**src/rtl/mux_5_to_1_collector_if.sv**
```systemverilog
// Lane-side and output-side signals of the 5-to-1 collector.
// The slave modport is the collector's view; master is the surrounding fabric.
interface mux_5_to_1_collector_if #(
    parameter int DATA_WIDTH = 16
);
    logic [5*DATA_WIDTH-1:0] din;
    logic [4:0]              din_valid;
    logic [4:0]              din_ready;
    logic [DATA_WIDTH-1:0]   dout;
    logic [2:0]              dout_sel;
    logic                    dout_valid;
    logic                    dout_ready;

    modport slave (
        input  din, din_valid, dout_ready,
        output din_ready, dout, dout_sel, dout_valid
    );

    modport master (
        output din, din_valid, dout_ready,
        input  din_ready, dout, dout_sel, dout_valid
    );
endinterface

```
**src/rtl/mux_5_to_1_collector.sv**
```systemverilog
// Merges five lanes, each with a one-entry buffer, into one registered stream tagged with its lane.
// Define COLLECTOR_STRICT_ORDER_EN to grant only lane ptr (fixed 0..4 order) instead of work-conserving round-robin.
module mux_5_to_1_collector #(
    parameter int DATA_WIDTH = 16
) (
    input  logic                  clk,
    input  logic                  reset,
    mux_5_to_1_collector_if.slave bus
);
    logic [DATA_WIDTH-1:0] buf_d [5];
    logic [4:0]            buf_v;
    logic [2:0]            ptr;

    logic [DATA_WIDTH-1:0] out_data;
    logic [2:0]            out_sel;
    logic                  out_valid;

    logic                  load;
    logic                  grant;
    logic [2:0]            gnt_idx;
    logic [2:0]            next_ptr;
    logic [4:0]            accept;

    // Modulo-5 wrap for a value in 0..9; keeps ptr and dout_sel inside 0..4.
    function automatic logic [2:0] wrap5(input logic [3:0] v);
        logic [3:0] s;
        s = (v >= 4'd5) ? v - 4'd5 : v;
        return s[2:0];
    endfunction

    assign bus.din_ready  = reset ? ~buf_v : 5'b00000;
    assign bus.dout       = out_data;
    assign bus.dout_sel   = out_sel;
    assign bus.dout_valid = out_valid;

    assign load   = ~out_valid | bus.dout_ready;
    assign accept = bus.din_valid & ~buf_v;

    // NOTE: every variable driven here gets a default first, so no path leaves it unassigned and no latch is inferred.
    always_comb begin
        grant   = 1'b0;
        gnt_idx = ptr;
`ifdef COLLECTOR_STRICT_ORDER_EN
        grant = load & buf_v[ptr];
`else
        // Scan from the far end back to ptr so the nearest full buffer wins.
        for (int off = 4; off >= 0; off--) begin
            logic [2:0] idx;
            idx = wrap5({1'b0, ptr} + 4'(off));
            if (buf_v[idx]) begin
                grant   = load;
                gnt_idx = idx;
            end
        end
`endif
        next_ptr = wrap5({1'b0, gnt_idx} + 4'd1);
    end

    // NOTE: sequential state uses non-blocking assignments so every register samples pre-edge values.
    always_ff @(posedge clk) begin
        if (!reset) begin
            buf_v     <= '0;
            ptr       <= '0;
            out_valid <= 1'b0;
            out_data  <= '0;
            out_sel   <= '0;
        end else begin
            // A lane is never drained and refilled in one cycle: accept needs buf_v=0, grant needs buf_v=1.
            for (int i = 0; i < 5; i++) begin
                if (grant && gnt_idx == 3'(i))
                    buf_v[i] <= 1'b0;
                else if (accept[i])
                    buf_v[i] <= 1'b1;
            end
            if (load) begin
                out_valid <= grant;
                if (grant) begin
                    out_data <= buf_d[gnt_idx];
                    out_sel  <= gnt_idx;
                    ptr      <= next_ptr;
                end
            end
        end
    end

    // NOTE: lane data storage is not reset; buf_v alone decides whether a word is meaningful.
    always_ff @(posedge clk) begin
        for (int i = 0; i < 5; i++) begin
            if (reset && accept[i])
                buf_d[i] <= bus.din[i*DATA_WIDTH +: DATA_WIDTH];
        end
    end
endmodule

```
**src/flat_wrapper.sv**
```systemverilog
// flat-port wrapper written by rule: the top's interface ports become plain ports
module mux_5_to_1_collector_flat 
#(
    parameter int DATA_WIDTH = 16
)
  (clk, reset, bus_din, bus_din_valid, bus_dout_ready, bus_din_ready, bus_dout, bus_dout_sel, bus_dout_valid);
  mux_5_to_1_collector_if #(.DATA_WIDTH(DATA_WIDTH)) bus_i ();
  input  logic clk;
  input  logic reset;
  input wire logic [$bits(bus_i.din)-1:0] bus_din;
  input wire logic [$bits(bus_i.din_valid)-1:0] bus_din_valid;
  input wire logic [$bits(bus_i.dout_ready)-1:0] bus_dout_ready;
  output wire logic [$bits(bus_i.din_ready)-1:0] bus_din_ready;
  output wire logic [$bits(bus_i.dout)-1:0] bus_dout;
  output wire logic [$bits(bus_i.dout_sel)-1:0] bus_dout_sel;
  output wire logic [$bits(bus_i.dout_valid)-1:0] bus_dout_valid;
  assign bus_i.din = bus_din;
  assign bus_i.din_valid = bus_din_valid;
  assign bus_i.dout_ready = bus_dout_ready;
  assign bus_din_ready = bus_i.din_ready;
  assign bus_dout = bus_i.dout;
  assign bus_dout_sel = bus_i.dout_sel;
  assign bus_dout_valid = bus_i.dout_valid;
  mux_5_to_1_collector #(.DATA_WIDTH(DATA_WIDTH)) u_core (.clk(clk), .reset(reset), .bus(bus_i));
endmodule
```
**config.mk**
```make
export PLATFORM = asap7
export DESIGN_NAME = mux_5_to_1_collector_flat
export DESIGN_NICKNAME = d
export VERILOG_FILES = /design/src/rtl/mux_5_to_1_collector_if.sv /design/src/rtl/mux_5_to_1_collector.sv /design/src/flat_wrapper.sv
export SDC_FILE = /design/constraint.sdc
export NUM_CORES = 1
export LEC_CHECK = 0
export BUFFER_PORTS_ARGS = -buffer_cell BUFx4_ASAP7_75t_R
export CORE_MARGIN = 1
export CORE_UTILIZATION = 51
export CORNER = WC
export CTS_BUF_LIST = BUFx16f_ASAP7_75t_R
export CTS_CLUSTER_DIAMETER = 20
export DETAILED_ROUTE_END_ITERATION = 12
export PLACE_DENSITY = 0.78
export SLEW_MARGIN = 40
export SYNTH_ARGS = -nofsm -noshare
export SYNTH_HDL_FRONTEND = slang
export SYNTH_SLANG_ARGS = --single-unit
```
**constraint.sdc**
```tcl
# times in ps, capacitances in fF
create_clock -name clk -period 630 [get_ports clk]
set_input_delay 31.5 -clock clk [delete_from_list [all_inputs] [get_ports clk]]
set_output_delay 31.5 -clock clk [all_outputs]
set_load 10 [all_outputs]
```
* Yosys cells after proc, flatten, opt, wreduce, memory -nomap -nowiden *
Memory sizes are Yosys's and may differ from the RTL's. A register that Yosys moved wholly into a read port is not among the register bits.
Index checks and enable logic that the tools add are counted.
Widths: inputs -> output; s select.

operators by class
  multiply operators = 0
  divide/modulo/power cells = 0
  bitwise gates (word level) = 5
  reductions and logical operators = 18
  $add $sub $neg = 11
  muxes and demuxes = 37
  magnitude comparators = 11
  shift operators = 0
  equal/unequal tests = 4

operators by type and width
  cell                 number
  $mux 3               11
  $ge 4x3->1 const B   5
  $lt 3x4->1 const B   5
  $mux 1               20
  $sub 3x3->3 const B  6
  $bmux 1 s3           5
  $logic_and 1x1->1    10
  $reduce_or 2->1      5
  $add 3x1->4 const B  2
  $add 3x2->4 const B  2
  $eq 3x2->1 const B   2
  $and 5x5->5          1
  $mux 5               1
  $not 5->5            1
  $add 3x3->4 const B  1
  $eq 3x1->1 const B   1
  $eq 3x3->1 const B   1
  $ge 3x3->1 const B   1
  $logic_not 3->1      1
  $not 1->1            2
  $reduce_and 2->1     1
  $logic_not 1->1      1
  $or 1x1->1           1

word-level totals
  output and inout port bits = 25
  bits in latches = 0
  memory bits (writable) = 80
  memories kept = 1
  bits in registers = 12
  bits in read-only memories = 0

memory list
  name          words  bits a word  read ports  clocked after Yosys merged registers in  write ports  line                        source
  u_core.buf_d  5      16           1           1                                        5            mux_5_to_1_collector.sv:10  logic [DATA_WIDTH-1:0] buf_d [5];

* Logic depth before layout (Yosys ltp) *
  depth in word-level cells = 13
  mapped depth = 14
  depth with buffers taken out = 10

* Worst setup path before layout *
OpenSTA, ideal clock, no wires.

  kind = flip-flop to flip-flop
  from = register u_core.ptr[2]
  to = register u_core.buf_v[1]
  cell stages (with the launch flop) = 14
  data required time = 622.1 ps
  slack = -9.5 ps
  data arrival time = 631.5 ps
  path through = DFFHQNx1 > BUFx6f > INVx3 > OR3x1 > BUFx6f > OA211x2 > AO21x1 > OA211x2 > OA211x2 > AO221x1 > OR2x2 > OR3x1 > OA211x2 > BUFx6f

on the way
  word-level cells in the longest chain between the ends = 13
  elaborated cells between the ends (all ways) = 42

RTL lines
  what                                              line                        source
  start, declared                                   mux_5_to_1_collector.sv:12  logic [2:0] ptr;
  start signal, assigned                            mux_5_to_1_collector.sv:80  ptr <= next_ptr;
  $add 3x3->4                                       mux_5_to_1_collector.sv:49  idx = wrap5({1'b0, ptr} + 4'(off));
  $ge 4x3->1 / $sub 3x3->3 (equally long branches)  mux_5_to_1_collector.sv:27  s = (v >= 4'd5) ? v - 4'd5 : v;
  $mux 3                                            mux_5_to_1_collector.sv:27
  $bmux 1 s3                                        mux_5_to_1_collector.sv:50  if (buf_v[idx]) begin
  $mux 1 (implied by the code)                      mux_5_to_1_collector.sv:50
  $mux 3 (5 in series)                              mux_5_to_1_collector.sv:50
  $eq 3x1->1                                        mux_5_to_1_collector.sv:70  if (grant && gnt_idx == 3'(i))
  $logic_and 1x1->1 *                               mux_5_to_1_collector.sv:70
  $reduce_or 2->1 (no source line) *                n/a
  end signal, assigned                              mux_5_to_1_collector.sv:62  buf_v <= '0;
  end signal, assigned by index                     mux_5_to_1_collector.sv:71  buf_v[i] <= 1'b0;
  end signal, assigned by index                     mux_5_to_1_collector.sv:73  buf_v[i] <= 1'b1;
  end, declared                                     mux_5_to_1_collector.sv:11  logic [4:0] buf_v;

Every way passes the cells marked *; elsewhere a longest branch is shown, timed or not. The select of a mux whose other input is x is not followed.
A chain may end at the register's enable or synchronous reset.

* Worst setup path after layout *
  from = register u_core.ptr[0]
  to = register u_core.out_data[7] (netlist: u_core.bus.dout[7]) (read register of u_core.buf_d)

on the way
  word-level cells in the longest chain between the ends = 11
  elaborated cells between the ends (all ways) = 40

RTL lines
  what                                              line                        source
  $add 3x3->4                                       mux_5_to_1_collector.sv:49
  $ge 4x3->1 / $sub 3x3->3 (equally long branches)  mux_5_to_1_collector.sv:27
  $mux 3                                            mux_5_to_1_collector.sv:27
  $bmux 1 s3                                        mux_5_to_1_collector.sv:50
  $mux 1 (implied by the code)                      mux_5_to_1_collector.sv:50
  $mux 1 (5 in series)                              mux_5_to_1_collector.sv:50
  $reduce_and 2->1 (no source line)                 n/a
  end, declared                                     mux_5_to_1_collector.sv:14  logic [DATA_WIDTH-1:0] out_data;

Several ways; a longest one is shown, not always the timed one. The select of a mux whose other input is x is not followed.

==> summary.md <==
| Metric | Value |
|---|---|
| Minimum clock period after layout | 638 ps |
| Worst Min Path Start | bus_din[41] |
| I/O pins | 113 |
| DR WL M4 | 181 um |
| Final setup skew | 5.60 ps |
| R2R cell count | 12 |
| Die X | 14.3 um |
| Failing checks | negative setup slack |
| Initial Utilization | 0.517 |
| 1st-iter DRT viols | 168 |
| H-tree depth | 3 |
| Largest net degree at the start of global routing | 33 |
| Core area | 149 sq um |
| Vias per cell | 7.25 |
| VDD IR max | 0.00370 V |
| Placed inst area | 91.3 sq um |
| Slew headroom | 0.481 |
| Vert. Die Dim | 14.3 um |
| Max_cap viols | 0 |
| Tightest Pin Transition | 166 ps |
| Final hold vios | 0 |
| Die area | 204 sq um |
| Rows | 45 |
| Unrepaired setup endpoints after global routing | yes |
| Area added between synthesis and finish | 26.5% |
| Synth Net Count | 689 |
| #FFs+latches synth | 108 |
| Yosys warnings | 4 |
| Fillers | 729 |
| Clock buffer depth | 2 |
| M2 wire length | 671 um |
| Critical path arrival | 675 ps |
| Hpwl dp | 1350 um |
| Sequential area share after synthesis | 0.409 |
| Outcome | finished, violations left |
| DR WL/cell | 2.18 um |
| Critical path origin | u_core.ptr[0]$_SDFFE_PN0P_ |
| Root buffer cell | BUFx16f |
| Clk slew on worst S/H paths | 19 ps |
| R2R Setup Slk | -8 ps |
| Final Slew Violations | 0 |
| DRT Pass-1 Iters | 4 |
| Fraction of final layout cells sized beyond drive strength 1 | 0.351 |
| Ant diodes | 0 |
| DRC viols | 0 |
| F_max | 1570 MHz |
| Cell taking the most area after synthesis | DFFHQNx1 |
| Worst hold margin | 8.22 ps |
| Hold buffer count at cts | 0 |
| Number of global-route vias before repair | 5670 |
| ANT nets after route | 0 |
| Total Wirelength | 1800 um |
| Fin Setup TNS | -42.3 ps |
| Vias | 5999 |
| RR Startpoint | u_core.ptr[0]$_SDFFE_PN0P_ |
| WL M3 | 856 um |
| Total gr overflow | 0 |
| Design Area, Final | 97.4 sq um |
| WP data required | 668 ps |
| Mean Syn Cell Area | 0.128 sq um |
| GRT Resource Usage Total | 0.107 |
| CTS Buf Count | 9 |
| CP Launch Type | flop |
| Synth area leaders | DFFHQNx1 41%, AO21x1 10%, NOR2x1 9.5% |
| Critical R2R Capture | u_core.bus.dout[7]$_SDFFE_PN0P_ |
| Gpl congestion | 0.576 |
| Top Metal Used | M5 |
| # setup viols final | 12 |
| Tightest Hold Check Type | in2reg |
| Count of cell types in the netlist | 32 |
| Power per cell area | 12700 nW/um^2 |
| Final setup slack of the worst path | -7.50 ps |
| CTS tree | built |
| Worst setup EP type | flop |
| Worst slack, placed | 2.18 ps |
| IO Port Bufs | 112 |
| Cell area after synthesis | 77.0 sq um |
| Clock sink count | 108 |
| Hold depth | 2 |
| Commonest non-fill, non-tap cells in the layout | 112 x BUFx4, 108 x DFFHQNx1, 88 x AO21x1 |
| Critical path type | reg2reg |
| First-pass GRT wire length | 2800 um |
| Lkg Pwr | 1230 nW |
| Period utilization | 1.01 |
| Critical path fanouts, max | 7 |
| Nets | 821 |
| Worst skew pair latency | 68 ps |
| Most common cell after layout, fill and taps aside | BUFx4 |
| Syn Inst Count | 601 |
| Hold Path Sink | u_core.buf_d[2][9]$_DFFE_PP_ |
| Share of the synthesized area in the top cell type | 0.409 |
## synth_stat cells (all sizes together)
master  instances
OA33            1
AO22            1
AO221           3
AOI21           4
OA211          15
DFFHQN        108
NAND3           3
AO32            1
OA22           17
OAI22          17
XNOR2           2
AND3           10
OA21            7
AOI211          1
OAI21           6
NOR2           84
OR3            80
OR2             5
AO21           90
NAND2          22
INV            32
AND5            1
OR4             2
BUF            55
AND2           12
AND4           20
NOR3            1
XOR2            1
## final cells by class
type / count / area, sq um / area share
repair buffers: 176 / 17.9 / 0.184
well taps: 90 / 2.62 / 0.0269
clock buffers: 10 / 3.21 / 0.0329
clock inverters: 5 / 0.525 / 0.00539
multi-input cells: 406 / 40.1 / 0.412
inverters: 32 / 1.55 / 0.0159
flip-flops and latches: 108 / 31.5 / 0.323
## flip-flops by register name, indices dropped and copies added, names as in the netlist
signal,count
u_core.bus.dout_valid,1
u_core.buf_d,80
u_core.bus.dout_sel,3
u_core.bus.dout,16
u_core.ptr,3
u_core.buf_v,5
## metrics by stage
stage          power (W)  utilization  cells
3_5_place_dp     0.00102        0.613    795
2_1_floorplan   0.000896            -    601
5_1_grt          0.00127        0.654    827
4_1_cts          0.00119        0.646    820
6_report         0.00124        0.654    827
3_3_place_gp     0.00102        0.609    791
## cell families after synthesis
logic type             count (synthesis)  share of synthesized area
buffers and inverters                 87                     0.0774
AO/OA/AOI/OAI                        163                      0.227
flip-flops                           108                      0.409
AND/OR/NAND/NOR                      240                      0.281
XOR/XNOR                               3                    0.00625
## where the power goes
part           total, W  internal [W]  switching [W]
Combinational  0.000763      0.000382       0.000380
Clock          0.000147     0.0000871      0.0000594
Sequential     0.000328      0.000278      0.0000506
Total           0.00124      0.000747       0.000490
## worst max-delay path by stage
stage | to | slack [ps] | depth (start not counted)
finish | u_core.bus.dout[7]$_SDFFE_PN0P_ | -8 | 12
CTS | u_core.bus.dout[14]$_SDFFE_PN0P_ | 0.8 | 12
global placement | u_core.bus.dout[8]$_SDFFE_PN0P_ | 6 | 12
floorplan | u_core.buf_v[1]$_SDFFE_PP0P_ | -2 | 13
detailed placement | u_core.bus.dout[8]$_SDFFE_PN0P_ | 2 | 12
global route | u_core.bus.dout[8]$_SDFFE_PN0P_ | -17 | 12
## critical path, cell delays in order (launching register included)
cell      delay [ps]
DFFHQNx1         110
BUFx6f            49
XOR2x2            51
AND2x2            30
OR4x1             35
AND3x2            54
AND5x2            64
OAI21x1           28
AND2x4            45
BUFx6f            33
OR3x1             51
AND4x1            34
OAI22x1           20
## what timing repair did
item	CTS	global route
endpoints found under the setup margin	8	23
gates cloned	1	3
resized for setup	9	18
pin swaps	5	21
setup buffers	9	4
## per-layer routing
metal | GRT usage | vias up
M1 | - | 2348
M2 | 0.245 | 3101
M3 | 0.205 | 462
M4 | 0.0296 | 88
M5 | 0.0418 | 0
M6 | 0 | 0
M7 | 0 | -
(Power assumes the default switching activity.)
